$ cat config.mk
export PLATFORM = ihp-sg13g2
export DESIGN_NAME = microseq_cpu_core_flat
export DESIGN_NICKNAME = d
export VERILOG_FILES = /design/src/rtl/microseq_cpu_core_if.sv /design/src/rtl/microseq_cpu_core.sv /design/src/flat_wrapper.sv
export SDC_FILE = /design/constraint.sdc
export NUM_CORES = 1
export LEC_CHECK = 0
export ABC_CLOCK_PERIOD_IN_PS = 1250
export BUFFER_PORTS_ARGS = -buffer_cell sg13g2_buf_2
export CAP_MARGIN = 20
export CORE_MARGIN = 17
export CORE_UTILIZATION = 50
export CTS_BUF_LIST = sg13g2_buf_16
export CTS_CLUSTER_SIZE = 6
export DETAILED_ROUTE_END_ITERATION = 7
export PLACE_DENSITY = 0.77
export SLEW_MARGIN = 20
export SYNTH_ARGS = -nofsm -noshare
export SYNTH_HDL_FRONTEND = slang
export SYNTH_SLANG_ARGS = --single-unit
$ cat constraint.sdc
create_clock -name clk -period 1.25 [get_ports clk]
set_input_delay 0.25 -clock clk [delete_from_list [all_inputs] [get_ports clk]]
set_output_delay 0.25 -clock clk [all_outputs]
set_load 0.03 [all_outputs]
$ cat src/rtl/microseq_cpu_core_if.sv
// ---------------------------------------------------------------------------
// microseq_cpu_core_if
// Memory port between the microsequenced CPU core and external memory.
//   mem_addr  : word address, held from the core's AR
//   mem_rd    : read request
//   mem_wr    : write request (never high together with mem_rd)
//   mem_wdata : write data, held from the core's AC
//   mem_rdata : read data, valid when mem_ready=1
//   mem_ready : the access completes on the rising edge where it is 1
// Modports: master = CPU core, slave = memory.
// ---------------------------------------------------------------------------
interface microseq_cpu_core_if #(
  parameter int DATA_W = 8,
  parameter int OP_W   = 3
);
  localparam int ADDR_W = DATA_W - OP_W;

  logic [ADDR_W-1:0] mem_addr;
  logic              mem_rd;
  logic              mem_wr;
  logic [DATA_W-1:0] mem_wdata;
  logic [DATA_W-1:0] mem_rdata;
  logic              mem_ready;

  modport master (
    output mem_addr, mem_rd, mem_wr, mem_wdata,
    input  mem_rdata, mem_ready
  );

  modport slave (
    input  mem_addr, mem_rd, mem_wr, mem_wdata,
    output mem_rdata, mem_ready
  );
endinterface

$ cat src/rtl/microseq_cpu_core.sv
// ---------------------------------------------------------------------------
// microseq_cpu_core
// Microsequenced accumulator CPU with an 8-instruction set (ADD, AND, JMP,
// INC, CLR, JZ, STA, HLT), carry/zero flags and a ready-handshaked memory
// port. Instruction word = {opcode[OP_W], operand[ADDR_W]}.
// Ports:
//   clk     : clock, all state changes on the rising edge
//   reset   : asynchronous, active-low reset
//   bus     : memory port (microseq_cpu_core_if.master)
//   pc_o    : program counter
//   ac_o    : accumulator
//   carry_o : carry flag
//   zero_o  : AC == 0 (combinational)
//   halted  : 1 while in the HALT state
// ---------------------------------------------------------------------------
module microseq_cpu_core #(
  parameter  int DATA_W = 8,
  parameter  int OP_W   = 3,
  localparam int ADDR_W = DATA_W - OP_W
) (
  input  logic                clk,
  input  logic                reset,
  microseq_cpu_core_if.master bus,
  output logic [ADDR_W-1:0]   pc_o,
  output logic [DATA_W-1:0]   ac_o,
  output logic                carry_o,
  output logic                zero_o,
  output logic                halted
);

  localparam logic [OP_W-1:0] OP_ADD = OP_W'(0);
  localparam logic [OP_W-1:0] OP_AND = OP_W'(1);
  localparam logic [OP_W-1:0] OP_JMP = OP_W'(2);
  localparam logic [OP_W-1:0] OP_INC = OP_W'(3);
  localparam logic [OP_W-1:0] OP_CLR = OP_W'(4);
  localparam logic [OP_W-1:0] OP_JZ  = OP_W'(5);
  localparam logic [OP_W-1:0] OP_STA = OP_W'(6);

  typedef enum logic [3:0] {
    S_FETCH1, S_FETCH2, S_FETCH3,
    S_ADD1, S_ADD2, S_AND1, S_AND2,
    S_JMP1, S_INC1, S_CLR1, S_JZ1, S_STA1,
    S_HALT
  } state_t;

  state_t            state, state_nxt;
  logic [ADDR_W-1:0] pc, ar;
  logic [DATA_W-1:0] dr, ac;
  logic [OP_W-1:0]   ir;
  logic              c;
  logic              mem_rd_c, mem_wr_c, halted_c;

  // {carry, sum} of two DATA_W-bit operands
  function automatic logic [DATA_W:0] add_carry(input logic [DATA_W-1:0] a,
                                                input logic [DATA_W-1:0] b);
    return {1'b0, a} + {1'b0, b};
  endfunction

  // Accumulator/carry update for the ALU execute states, selected by IR.
  // AND leaves the carry untouched; CLR clears both.
  function automatic logic [DATA_W:0] alu(input logic [OP_W-1:0]   op,
                                          input logic              c_in,
                                          input logic [DATA_W-1:0] a,
                                          input logic [DATA_W-1:0] b);
    logic [DATA_W:0] r;
    case (op)
      OP_ADD:  r = add_carry(a, b);
      OP_AND:  r = {c_in, a & b};
      OP_INC:  r = add_carry(a, DATA_W'(1));
      OP_CLR:  r = '0;
      default: r = {c_in, a};
    endcase
    return r;
  endfunction

  // Execute-state entry point for an opcode (used in FETCH3 on the fresh DR)
  function automatic state_t decode(input logic [OP_W-1:0] op);
    state_t s;
    case (op)
      OP_ADD:  s = S_ADD1;
      OP_AND:  s = S_AND1;
      OP_JMP:  s = S_JMP1;
      OP_INC:  s = S_INC1;
      OP_CLR:  s = S_CLR1;
      OP_JZ:   s = S_JZ1;
      OP_STA:  s = S_STA1;
      default: s = S_HALT;
    endcase
    return s;
  endfunction

  // State register
  always_ff @(posedge clk or negedge reset) begin
    if (!reset) state <= S_FETCH1;
    else        state <= state_nxt;
  end

  // Next-state logic; access states hold until mem_ready
  always_comb begin
    state_nxt = state;
    case (state)
      S_FETCH1: state_nxt = S_FETCH2;
      S_FETCH2: if (bus.mem_ready) state_nxt = S_FETCH3;
      S_FETCH3: state_nxt = decode(dr[DATA_W-1 -: OP_W]);
      S_ADD1:   if (bus.mem_ready) state_nxt = S_ADD2;
      S_AND1:   if (bus.mem_ready) state_nxt = S_AND2;
      S_STA1:   if (bus.mem_ready) state_nxt = S_FETCH1;
      S_ADD2, S_AND2, S_JMP1, S_INC1, S_CLR1, S_JZ1:
                state_nxt = S_FETCH1;
      S_HALT:   state_nxt = S_HALT;
      default:  state_nxt = S_FETCH1;
    endcase
  end

  // Output decode: requests depend on state only, so they are mutually
  // exclusive and address/data stay stable for the whole request.
  always_comb begin
    mem_rd_c = 1'b0;
    mem_wr_c = 1'b0;
    halted_c = 1'b0;
    case (state)
      S_FETCH2, S_ADD1, S_AND1: mem_rd_c = 1'b1;
      S_STA1:                   mem_wr_c = 1'b1;
      S_HALT:                   halted_c = 1'b1;
      default: ;
    endcase
  end

  // Datapath registers
  always_ff @(posedge clk or negedge reset) begin
    if (!reset) begin
      pc <= '0;
      ar <= '0;
      dr <= '0;
      ir <= '0;
      ac <= '0;
      c  <= 1'b0;
    end else begin
      case (state)
        S_FETCH1: ar <= pc;
        S_FETCH2: if (bus.mem_ready) begin
          dr <= bus.mem_rdata;
          pc <= pc + ADDR_W'(1);
        end
        S_FETCH3: begin
          ir <= dr[DATA_W-1 -: OP_W];
          ar <= dr[ADDR_W-1:0];
        end
        S_ADD1, S_AND1: if (bus.mem_ready) dr <= bus.mem_rdata;
        S_ADD2, S_AND2, S_INC1, S_CLR1: {c, ac} <= alu(ir, c, ac, dr);
        S_JMP1: pc <= ar;
        S_JZ1:  if (ac == '0) pc <= ar;
        default: ;
      endcase
    end
  end

  assign bus.mem_addr  = ar;
  assign bus.mem_wdata = ac;
  assign bus.mem_rd    = mem_rd_c;
  assign bus.mem_wr    = mem_wr_c;

  assign pc_o    = pc;
  assign ac_o    = ac;
  assign carry_o = c;
  assign zero_o  = (ac == '0);
  assign halted  = halted_c;

endmodule

$ cat src/flat_wrapper.sv
// flat-port wrapper written by rule: the top's interface ports become plain ports
module microseq_cpu_core_flat 
#(
  parameter  int DATA_W = 8,
  parameter  int OP_W   = 3,
  localparam int ADDR_W = DATA_W - OP_W
)
  (clk, reset, pc_o, ac_o, carry_o, zero_o, halted, bus_mem_addr, bus_mem_rd, bus_mem_wr, bus_mem_wdata, bus_mem_rdata, bus_mem_ready);
  microseq_cpu_core_if #(.DATA_W(DATA_W), .OP_W(OP_W)) bus_i ();
  input  logic clk;
  input  logic reset;
  output logic [ADDR_W-1:0] pc_o;
  output logic [DATA_W-1:0] ac_o;
  output logic carry_o;
  output logic zero_o;
  output logic halted;
  output wire logic [$bits(bus_i.mem_addr)-1:0] bus_mem_addr;
  output wire logic [$bits(bus_i.mem_rd)-1:0] bus_mem_rd;
  output wire logic [$bits(bus_i.mem_wr)-1:0] bus_mem_wr;
  output wire logic [$bits(bus_i.mem_wdata)-1:0] bus_mem_wdata;
  input wire logic [$bits(bus_i.mem_rdata)-1:0] bus_mem_rdata;
  input wire logic [$bits(bus_i.mem_ready)-1:0] bus_mem_ready;
  assign bus_mem_addr = bus_i.mem_addr;
  assign bus_mem_rd = bus_i.mem_rd;
  assign bus_mem_wr = bus_i.mem_wr;
  assign bus_mem_wdata = bus_i.mem_wdata;
  assign bus_i.mem_rdata = bus_mem_rdata;
  assign bus_i.mem_ready = bus_mem_ready;
  microseq_cpu_core #(.DATA_W(DATA_W), .OP_W(OP_W)) u_core (.clk(clk), .reset(reset), .bus(bus_i), .pc_o(pc_o), .ac_o(ac_o), .carry_o(carry_o), .zero_o(zero_o), .halted(halted));
endmodule
=== Word level (Yosys, flattened, before mapping) ===
Cells that the tools add are included.

* Bits in registers: 34
* Bits in latches: 0
* RAM bits: 0
* Bits in read-only memories: 0
* Input bits: 11
* Logic and storage cells: 67
* Memories: 0

* Add/sub/neg operators: 3
* $mul: 0
* Divide/modulo/power cells: 0
* Order comparisons: 0
* Equal/unequal tests: 26
* Shift-type cells: 0
* Muxes and demuxes: 14
* Bitwise gates (word level): 2
* Reductions and logical operators: 15

{| class="wikitable"
|+ Operators with widths
! cell !! count
|-
| 4-bit case mux with 7 select lines || 2
|-
| 9-bit case mux with 4 select lines || 1
|-
| 4-bit == test, second input constant || 5
|-
| 4-bit by 3-bit == test with 1-bit output, second input constant || 4
|-
| 4-bit two-way mux || 4
|-
| 5-bit case mux with 3 select lines || 1
|-
| 3-bit == test, second input constant || 4
|-
| 5-bit two-way mux || 2
|-
| 2-bit != test, second input constant || 5
|-
| 5-bit case mux with 2 select lines || 1
|-
| 8-bit by 1-bit adder with 9-bit output, second input constant || 1
|-
| 8-bit by 8-bit adder with 9-bit output || 1
|-
| 3-bit by 2-bit == test with 1-bit output, second input constant || 3
|-
| 8-bit AND || 1
|-
| 4-bit by 2-bit == test with 1-bit output, second input constant || 2
|-
| 8-bit zero test || 1
|-
| 3-bit by 1-bit == test with 1-bit output, second input constant || 2
|-
| 3-bit zero test || 2
|-
| 3-bit AND reduction || 2
|-
| 3-bit nonzero test || 2
|-
| 5-bit by 1-bit adder with 5-bit output, second input constant || 1
|-
| 4-bit by 1-bit == test with 1-bit output, second input constant || 1
|-
| 4-bit zero test || 1
|-
| 2-bit AND reduction || 2
|-
| other kinds (7) || 9
|}

=== Logic depth before layout (Yosys ltp) ===
Gate-level depths: netlist of run 1.

* Word-level depth: 3
* Mapped depth: 8
* Gate-level depth less buffers: 6

=== Least setup slack after synthesis of run 1 ===
OpenSTA, ideal clock, no wires.

* Path type: reg2reg
* From: register u_core.ac[0], in the netlist u_core.ac_o[0]
* To: register u_core.ac[7], in the netlist u_core.ac_o[7]
* Arrival time: 1.163 ns
* Required time: 1.130 ns
* Path slack: -0.033 ns
* Stages on the path, launching flop included: 8
* Buffers on the path: 1
* Period minus slack after synthesis: 1.283 ns
* Path through: dfrbpq_1 > buf_8 > a21o_1 > a21o_1 > nor4_2 > nor3_2 > or4_1 > nand4_1

* Word-level cells in the longest chain between the ends: 2
* Elaborated cells on any way between the ends: 3

{| class="wikitable"
|+ RTL lines
! element !! RTL line !! source
|-
| start, declared || microseq_cpu_core.sv:48 || <nowiki>logic [DATA_W-1:0] dr, ac;</nowiki>
|-
| start signal, assigned || microseq_cpu_core.sv:150 || <nowiki>S_ADD2, S_AND2, S_INC1, S_CLR1: {c, ac} <= alu(ir, c, ac, dr);</nowiki>
|-
| 8-bit by 1-bit adder with 9-bit output / 8-bit by 8-bit adder with 9-bit output (equally long branches) || microseq_cpu_core.sv:56 || <nowiki>return {1'b0, a} + {1'b0, b};</nowiki>
|-
| 9-bit case mux with 4 select lines * || microseq_cpu_core.sv:66 || <nowiki>case (op)</nowiki>
|}

Every way passes the cells marked *; elsewhere a longest branch is shown, timed or not.
A chain may end at the register's enable or synchronous reset.

=== Worst setup path after layout of run 1 ===
* From: register u_core.dr[2]
* To: register u_core.ac[5], in the netlist u_core.ac_o[5]

* Word-level cells in the longest chain between the ends: 2

{| class="wikitable"
|+ RTL lines
! element !! RTL line !! source
|-
| start, declared || microseq_cpu_core.sv:48 ||
|-
| start signal, assigned || microseq_cpu_core.sv:142 || <nowiki>dr <= bus.mem_rdata;</nowiki>
|-
| start signal, assigned || microseq_cpu_core.sv:149 || <nowiki>S_ADD1, S_AND1: if (bus.mem_ready) dr <= bus.mem_rdata;</nowiki>
|-
| 8-bit by 8-bit adder with 9-bit output || microseq_cpu_core.sv:56 ||
|-
| 9-bit case mux with 4 select lines || microseq_cpu_core.sv:66 ||
|}

No other way between the ends.

==> impl_metrics.csv, run 1 <==
group,metric,value,unit
final_layout,final_cells,517,
global_routing,grt_usage,0.0912,
clocking,tritoncts,"done",
final_layout,syn_to_final_growth,32.8,%
sta,fanout_violations,0,
global_routing,grt_pass1_wl,18.9,mm
synth,synth_area_leaders,"dfrbpq_1 (33%), a21oi_1 (6.1%), mux2_1 (5.4%), o21ai_1 (4.7%), a22oi_1 (4.3%)",
synth,ys_warn_count,1,
critical_path,r2r_slack,-80,ps
synth,yosys.area.top_type,"dfrbpq_1",
critical_path,crit_fanout,7,
synth,syn_nets,381,
clocking,h-tree-depth,3,
global_routing,grt_max_degree,9,
power,power_density,443,nW/um2
critical_path,required,1280,ps
sta,timing.fmax,752,MHz
placed_design,dp_hpwl,8.86,mm
critical_path,reg2reg_depth,11,
sta,clock-skew-final,3.73,ps
run_status,status,"complete, but fails checks",
clocking,ctsHoldBuffers,0,
sta,finalSetupViolCount,4,
sta,final.min_clock_period,1330,ps
clocking,clkSinkCount,34,
critical_path,critical_path.slowest_cell,"dfrbpq_2",
final_layout,design_area,6680,um2
critical_path,critical_path.top_delay_family,"buffers and inverters",
synth,syn_inst,370,
final_layout,final_common_cell,"buf_1",
final_layout,n_antenna_cell,0,
critical_path,critPathCapture,"u_core.ac_o[5]",
floorplanning,die_h,134,um
final_layout,drive_above_1_share,0.211,
clocking,cts-root-buf,"buf_16",
floorplanning,die_area,18000,um2
synth,ys_ff_latch,34,
critical_path,slowest_delay,210,ps
critical_path,r2r_end,"u_core.ac_o[5]",
drt,vias,3276,
worst_hold_path,whs_path_depth,2,
drt,wl_metal2,6.21,mm
sta,timing.final.crit_share,1.06,
drt,wl_metal3,4.76,mm
power,peakVddDrop,9.48,mV
sta,setup_slack,-79.9,ps
synth,ys_types,36,
floorplanning,rows,26,
drt,firstDrtPassIters,4,
global_routing,grt_overflow_total,0,
critical_path,path_buf_inv,6,
sta,hold_viol_final,0,
critical_path,cp-end-kind,"flip-flop",
floorplanning,io_pins,42,
clocking,cts_inserted_buffers,9,
placed_design,placed_cells,474,
clocking,cts_buffer_depth,2,
floorplanning,fp.coreArea,9810,um2
floorplanning,die_w,134,um
critical_path,cp_num_cells,11,
power,p_leak,244,nW
final_layout,layout.nets,524,
critical_path,worstPathArrival,1360,ps
critical_path,cpMostUsedCell,"buf_1",
sta,slew-limit-headroom,0.891,
run_status,violations,"negative setup slack",
clocking,clock_latency,160,ps
critical_path,critPathLaunchType,"flip-flop",
critical_path,crit_chain,"buf_1, inv_1, a221oi_1, buf_1, nor4_2, buf_2, buf_1, buf_1, a21oi_1, nand4_1, a22oi_1",
drt,routed_wirelength,11.9,mm
drt,wl_metal4,941,um
floorplanning,start_util,0.512,
worst_hold_path,hp-class,"in -> reg",
final_layout,fillers,484,
synth,yosysTopAreaCellShare,0.331,
sta,rsz0062_at_grt,"yes",
final_layout,layout_common_cells,"buf_1 (97), buf_2 (58), a21oi_1 (30), inv_1 (27), dfrbpq_1 (27)",
critical_path,worst-setup-path-type,"reg -> reg",
synth,syn_area_per_cell,13.6,um2
sta,slew_viol_final,0,
global_routing,grt_pass1_vias,3064,
drt,detail-route-antenna-nets,0,
floorplanning,tap_cells,0,
critical_path,startpoint,"u_core.dr[2]",
clocking,path_clk_slew,20,ps
drt,route.detailed.drc,0,
placed_design,io_buffer_count,41,
synth,ys_seq_area_frac,0.331,
power,p_total,0.00296,W
flow_run,maxCapViolations,0,
drt,wl_per_cell,23.1,um
placed_design,placed_area,5880,um2
synth,synthesis.area,5030,um2
drt,viasPerCell,6.34,
placed_design,routabilityCongestion,0.479,
drt,drt-initial-drc-count,294,
critical_path,rr_startpoint,"u_core.dr[2]",
global_routing,antenna_found_initial,0,
sta,worst_slew_pin_slew,273,ps
worst min-delay path by stage:
stage,start,slack [ps],end
final,bus_mem_rdata[7],280,u_core.dr[7]
after floorplan,u_core.state[3],340,u_core.state[3]
after global routing,bus_mem_rdata[3],270,u_core.dr[3]
after CTS,bus_mem_rdata[3],270,u_core.dr[3]
after global placement,u_core.bus.mem_addr[2],310,u_core.bus.mem_addr[2]
after detailed placement,u_core.bus.mem_addr[2],310,u_core.bus.mem_addr[2]
flip-flops by register name, summed over array words and instances, names as in the netlist:
register and flops:
u_core.carry_o 1, u_core.ac_o 8, u_core.bus.mem_addr 5, u_core.state 4, u_core.pc_o 5, u_core.ir 3
u_core.dr 8
cell families (layout without fill, tap and decap cells):
| family | after synthesis | in the layout | share of synthesized area |
|---|---|---|---|
| buffers and inverters | 53 | 200 | 0.0841 |
| AOI/OAI and AO/OA | 104 | 104 | 0.215 |
| DFF | 34 | 34 | 0.331 |
| xor gates and xnor gates | 5 | 5 | 0.0144 |
| muxes | 16 | 16 | 0.0581 |
| and+or+nand+nor | 158 | 158 | 0.297 |
routing by layer:
layer,vias up,global-route usage,share of wire
Metal5,-,0,0.0017
Metal4,6,0.00183,0.079
Metal3,182,0.131,0.40
Metal2,1448,0.246,0.52
Metal1,1640,-,-
area by class of cell:
cell class / instances / area [um2] / area share
Sequential cell: 34 / 1680 / 0.251
Multi-Input combinational cell: 283 / 3040 / 0.455
Clock buffer: 9 / 408 / 0.0612
Clock inverter: 6 / 32.7 / 0.00489
Timing Repair Buffer: 164 / 1410 / 0.211
Inverter: 21 / 114 / 0.0171
synthesized netlist by cell type, drive strengths merged:
master	count
a21oi	35
dfrbpq	34
buf	32
nor2	29
o21ai	26
nand2	24
inv	21
a22oi	20
a21o	17
and2	17
mux2	16
nand3	15
nor2b	15
nor3	11
nor4	9
a221oi	6
nand3b	6
nand4	6
or2	6
or3	5
and4	4
nand2b	4
or4	4
and3	3
xnor2	3
xor2	2
through the flow:
step / setup TNS [ps] / util / worst slack (ps) / hold WS (ps)
floorplan: 0 / - / 2.21 / 343
global placement: -421 / 0.599 / -88.9 / 310
detailed placement: -406 / 0.599 / -68.5 / 307
CTS: -23.8 / 0.660 / -17.5 / 274
global route: -687 / 0.680 / -139 / 274
finish: -196 / 0.680 / -79.9 / 283
power breakdown:
part	internal [W]	switching [W]	total (W)
logic	0.0000112	0.0000183	0.0000297
clock network	0.00106	0.000413	0.00147
registers	0.00146	0	0.00146
total	0.00253	0.000431	0.00296
timing repair:
action	CTS	global route
gates resized for setup	14	24
endpoints found under the setup margin	11	14
setup buffers	12	17
pin swaps	15	22
No activity file was read; power rests on OpenSTA's default activity.
==> run 2, diff against run 1 <==
--- a/config.mk
+++ b/config.mk
@@ -13,7 +13,7 @@
 export CTS_BUF_LIST = sg13g2_buf_16
 export CTS_CLUSTER_SIZE = 6
 export DETAILED_ROUTE_END_ITERATION = 7
-export PLACE_DENSITY = 0.77
+export PLACE_DENSITY_LB_ADDON = 0.1
 export SLEW_MARGIN = 20
 export SYNTH_ARGS = -nofsm -noshare
 export SYNTH_HDL_FRONTEND = slang
==> run 2 against run 1 <==
The flow still finishes with violations (negative setup slack). Highest routed layer is now Metal4. Non-clock buffer count fell by 13. Worst hold slack better by 0.78 ps. Sequential share of layout area up 0.67 points. Critical path depth fell by 3. Total power is essentially flat. Cell count shrank 2.5%. Clock power hardly changed. First-iteration DRC count decreased by 15%. Clock skew about the same. Routed wire length grew 0.58%. Final area fell by 2.3%.
==> impl_metrics.csv, run 2 (synthesis results as in run 1) <==
group,metric,value,unit
run_status,status,"complete, but fails checks",
run_status,violations,"negative setup slack",
critical_path,crit_fanout,5,
drt,viasPerCell,6.23,
global_routing,grt_pass1_vias,3057,
critical_path,slowest_delay,170,ps
final_layout,multi_input_area,3010,um2
clocking,cts-root-buf,"buf_16",
floorplanning,fp.coreArea,9810,um2
flow_run,maxCapViolations,0,
clocking,path_clk_slew,20,ps
critical_path,rr_startpoint,"u_core.ir[2]",
power,p_total,0.00296,W
clocking,ctsHoldBuffers,0,
critical_path,r2r_slack,-90,ps
placed_design,dp_slack,-71.5,ps
sta,worst_slew_pin_slew,226,ps
clocking,h-tree-depth,3,
placed_design,dp_hpwl,9.19,mm
floorplanning,die_w,134,um
sta,timing.fmax,744,MHz
final_layout,final_common_cell,"buf_1",
floorplanning,io_pins,42,
final_layout,layout.nets,511,
global_routing,grt_overflow_total,0,
clocking,cts_buffer_depth,2,
drt,firstDrtPassIters,5,
sta,hold_viol_final,0,
power,p_leak,249,nW
floorplanning,die_h,134,um
sta,fanout_violations,0,
sta,finalSetupTns,-216,ps
worst_hold_path,min_from,"bus_mem_rdata[3]",
placed_design,io_buffer_count,41,
final_layout,syn_to_final_growth,29.7,%
clocking,clock_latency,160,ps
critical_path,worstPathArrival,1380,ps
critical_path,required,1290,ps
critical_path,critPathLaunchType,"flip-flop",
power,peakVddDrop,7.18,mV
worst_hold_path,hp-class,"in -> reg",
clocking,clkSinkCount,34,
sta,timing.final.crit_share,1.07,
sta,final.min_clock_period,1340,ps
global_routing,antenna_found_initial,0,
sta,setup_slack,-93.4,ps
drt,wl_per_cell,23.8,um
power,power_density,454,nW/um2
final_layout,layout_common_cells,"buf_1 (82), buf_2 (64), a21oi_1 (33), inv_1 (27), o21ai_1 (26)",
drt,routed_wirelength,12.0,mm
floorplanning,tap_cells,0,
global_routing,grt_max_degree,9,
final_layout,n_antenna_cell,0,
critical_path,cp-end-kind,"flip-flop",
clocking,cts_inserted_buffers,9,
critical_path,crit_chain,"nand3b_1, buf_2, a21o_2, a22oi_1, buf_2, nor4_1, nor4_1, a22oi_1",
floorplanning,start_util,0.512,
placed_design,routabilityCongestion,0.491,
sta,slew_viol_final,0,
drt,vias,3138,
global_routing,grt_usage,0.0916,
critical_path,startpoint,"u_core.ir[2]",
sta,rsz0062_at_grt,"yes",
final_layout,fillers,509,
clocking,tritoncts,"done",
global_routing,grt_pass1_wl,19.0,mm
final_layout,drive_above_1_share,0.222,
floorplanning,die_area,18000,um2
critical_path,worst-setup-path-type,"reg -> reg",
sta,finalSetupViolCount,3,
drt,detail-route-antenna-nets,0,
floorplanning,rows,26,
final_layout,final_util,0.665,
drt,route.detailed.drc,0,
final_layout,ff_latch_area,1680,um2
sta,clock-skew-final,3.33,ps
sta,slew-limit-headroom,0.910,
drt,drt-initial-drc-count,250,
critical_path,critical_path.slowest_cell,"dfrbpq_1",
==> run 2: cell types whose count changed in the layout (fill, tap and decap cells not counted), sizes merged <==
cell / previous run / this run
buf: 173 / 160
==> run 2: worst paths after layout <==
path,cells after the start,endpoint
hold reg to reg,2,u_core.bus.mem_addr[2]
hold / removal,2,u_core.dr[3]
setup / recovery,8,u_core.ac_o[6]
setup reg to reg,8,u_core.ac_o[6]
max in group asynchronous,2,u_core.state[1]
min in group asynchronous,1,u_core.state[2]
==> run 2: timing repair <==
action / CTS / global route
endpoints found under the hold margin: 0 / 0
gates resized for setup: 8 / 30
pin swaps: 12 / 25
setup buffers: 4 / 20
endpoints found under the setup margin: 9 / 15
==> run 2: area by class of cell <==
class,instances,share of cell area
Clock buffer,9,0.0626
Clock inverter,6,0.00501
Inverter,21,0.0175
Multi-Input combinational cell,283,0.461
Sequential cell,34,0.258
Timing Repair Buffer,151,0.196
==> run 2: report_power, final <==
| group | internal (W) | switching, W |
|---|---|---|
| Sequential | 0.00146 | 0 |
| Combinational | 0.0000108 | 0.0000200 |
| Clock | 0.00106 | 0.000413 |
| Total | 0.00253 | 0.000433 |
==> run 2: through the flow <==
stage               cells  instance area (um2)  hold WS [ps]
floorplan             370                 5030           343
global placement      466                 5770           307
detailed placement    466                 5770           312
CTS                   485                 6270           272
global route          504                 6520           271
finish                504                 6520           283
==> run 2: worst max-delay path, delay by kind of cell (launching register included) <==
kind            cells  cell delay [ps]
simple gates        3              360
flops               1              170
buf+inv             2              280
compound gates      3              420
==> run 2: layer usage <==
metal	share of wire	wire [um]	vias to the layer above	track usage
Metal1	-	-	1605	-
Metal2	0.51	6130	1406	0.235
Metal3	0.43	5170	127	0.142
Metal4	0.058	696	0	0
Metal5	0	0	-	0
==> run 3, diff against run 2 <==
==> constraint.sdc (replaced) <==
create_clock -name clk -period 1.25 [get_ports clk]
set_input_delay 0.25 -clock clk [delete_from_list [all_inputs] [get_ports clk]]
set_output_delay 0.25 -clock clk [all_outputs]
set_load 0.1 [all_outputs]
==> run 3 against run 2 <==
The flow still finishes with violations (negative setup slack). Total power grew 0.59%. Utilization increased by 2.4 points. Routed wire length up 1.6%. Non-clock buffer count increased by 14. Sequential cell count is the same. Fmax is 3.6% higher. Worst setup slack improved by 47 ps. Cell count up 2.8%. Final area grew 3.6%. Clock-buffer cell count unchanged. Critical path type unchanged. Largest cell class unchanged. Largest power group unchanged.
==> impl_metrics.csv, run 3 (synthesis results as in run 1) <==
group,metric,value,unit
run_status,status,"complete, but fails checks",
run_status,violations,"negative setup slack",
power,p_leak,238,nW
final_layout,final_common_cell,"buf_1",
drt,routed_wirelength,12.2,mm
global_routing,grt_overflow_total,0,
placed_design,dp_hpwl,9.05,mm
drt,drt-initial-drc-count,291,
critical_path,r2r_slack,-50,ps
floorplanning,io_pins,42,
clocking,clock_latency,160,ps
clocking,cts-root-buf,"buf_16",
final_layout,fillers,497,
power,swShare,0.150,
sta,fanout_violations,0,
sta,setup_slack,-46.5,ps
sta,holdWs,282,ps
power,power_density,441,nW/um2
clocking,path_clk_slew,20,ps
critical_path,worstPathArrival,1320,ps
sta,slew-limit-headroom,0.901,
clocking,clkSinkCount,34,
placed_design,dp_slack,-71.1,ps
sta,final.min_clock_period,1300,ps
drt,vias,3160,
worst_hold_path,hp-class,"in -> reg",
critical_path,crit_fanout,7,
critical_path,cp-end-kind,"flip-flop",
clocking,tritoncts,"done",
drt,route.detailed.drc,0,
clocking,ctsHoldBuffers,0,
critical_path,critPathLaunchType,"flip-flop",
power,p_total,0.00298,W
global_routing,grt_usage,0.0933,
sta,rsz0062_at_grt,"yes",
clocking,cts_inserted_buffers,9,
final_layout,syn_to_final_growth,34.4,%
sta,timing.fmax,771,MHz
drt,firstDrtPassIters,4,
final_layout,layout_common_cells,"buf_1 (95), buf_2 (61), a21oi_1 (32), inv_1 (26), o21ai_1 (26)",
sta,hold_viol_final,0,
power,power.switching,0.000446,W
flow_run,maxCapViolations,0,
global_routing,grt_pass1_wl,19.0,mm
placed_design,io_buffer_count,41,
floorplanning,tap_cells,0,
critical_path,worst-setup-path-type,"reg -> reg",
sta,worst_slew_pin_slew,249,ps
sta,finalSetupViolCount,4,
floorplanning,die_w,134,um
drt,viasPerCell,6.10,
final_layout,layout.nets,525,
sta,slew_viol_final,0,
global_routing,antenna_found_initial,0,
sta,timing.final.crit_share,1.04,
floorplanning,fp.coreArea,9810,um2
critical_path,required,1280,ps
drt,wl_per_cell,23.5,um
drt,detail-route-antenna-nets,0,
floorplanning,die_h,134,um
power,seqPwrFrac,0.490,
floorplanning,die_area,18000,um2
final_layout,n_antenna_cell,0,
clocking,h-tree-depth,3,
power,clockPowerShare,0.499,
sta,clock-skew-final,4.45,ps
final_layout,drive_above_1_share,0.237,
floorplanning,start_util,0.512,
global_routing,grt_max_degree,9,
power,peakVddDrop,7.54,mV
placed_design,routabilityCongestion,0.472,
floorplanning,rows,26,
power,combPwrFrac,0.011,
global_routing,grt_pass1_vias,3117,
clocking,cts_buffer_depth,2,
power,p_int,0.00253,W
==> run 3: cell count changes in the layout (fill, tap and decap cells not counted), sizes merged <==
cell,before,now
buf,160,174
==> run 3: power groups by stage <==
stage          registers [W]  clock network, W     logic, W
2_1_floorplan        0.00147                 0  0.000000985
3_3_place_gp         0.00147                 0    0.0000333
3_5_place_dp         0.00147                 0    0.0000339
4_1_cts              0.00146           0.00150    0.0000342
5_1_grt              0.00146           0.00157    0.0000371
6_report             0.00146           0.00149    0.0000338
==> run 3: metal layers <==
metal	routed length (um)	vias up	share of wire	global-route usage
Metal5	43	-	0.0035	0
Metal4	636	2	0.052	0.00131
Metal1	-	1634	-	-
Metal3	5330	105	0.44	0.143
Metal2	6180	1419	0.51	0.240
==> run 3: what timing repair did <==
action,in CTS,in global routing
setup endpoints to repair,12,17
setup buffers,5,26
gates resized for setup,12,26
pin swaps,13,23
==> run 3: path summary, 6_finish.rpt <==
kind / from / endpoint / depth (start not counted)
max: u_core.ir[2] / u_core.ac_o[7] / 9
min: bus_mem_rdata[3] / u_core.dr[3] / 2
max reg2reg: u_core.ir[2] / u_core.ac_o[7] / 9
min reg2reg: u_core.pc_o[4] / u_core.pc_o[4] / 2
max in group asynchronous: reset / u_core.bus.mem_addr[4] / 2
min in group asynchronous: reset / u_core.ac_o[4] / 1
==> run 3: area by class of cell <==
cell class | instances | area (um2) | area share
clock buffer | 9 | 408 | 0.0604
clock inverter | 6 | 32.7 | 0.00483
inverter | 21 | 116 | 0.0172
multi-input combinational | 283 | 3040 | 0.450
sequential | 34 | 1690 | 0.250
timing repair buffer | 165 | 1470 | 0.218
==> run 3: metrics by stage <==
step | util | setup TNS [ps] | instances | instance area [um2]
floorplan | - | -299 | 370 | 5090
global placement | 0.604 | -170 | 472 | 5920
detailed placement | 0.604 | -256 | 472 | 5920
CTS | 0.661 | -53.2 | 492 | 6480
global route | 0.689 | -951 | 518 | 6760
finish | 0.689 | -129 | 518 | 6760
==> run 3: critical path, cell delays in order (launching register included) <==
cell and delay [ps]:
dfrbpq_1 170, nand3b_1 160, buf_8 120, a21o_1 130, a22oi_1 90, buf_2 120
a221oi_1 100, buf_1 100, a22oi_1 70, nand4_1 100
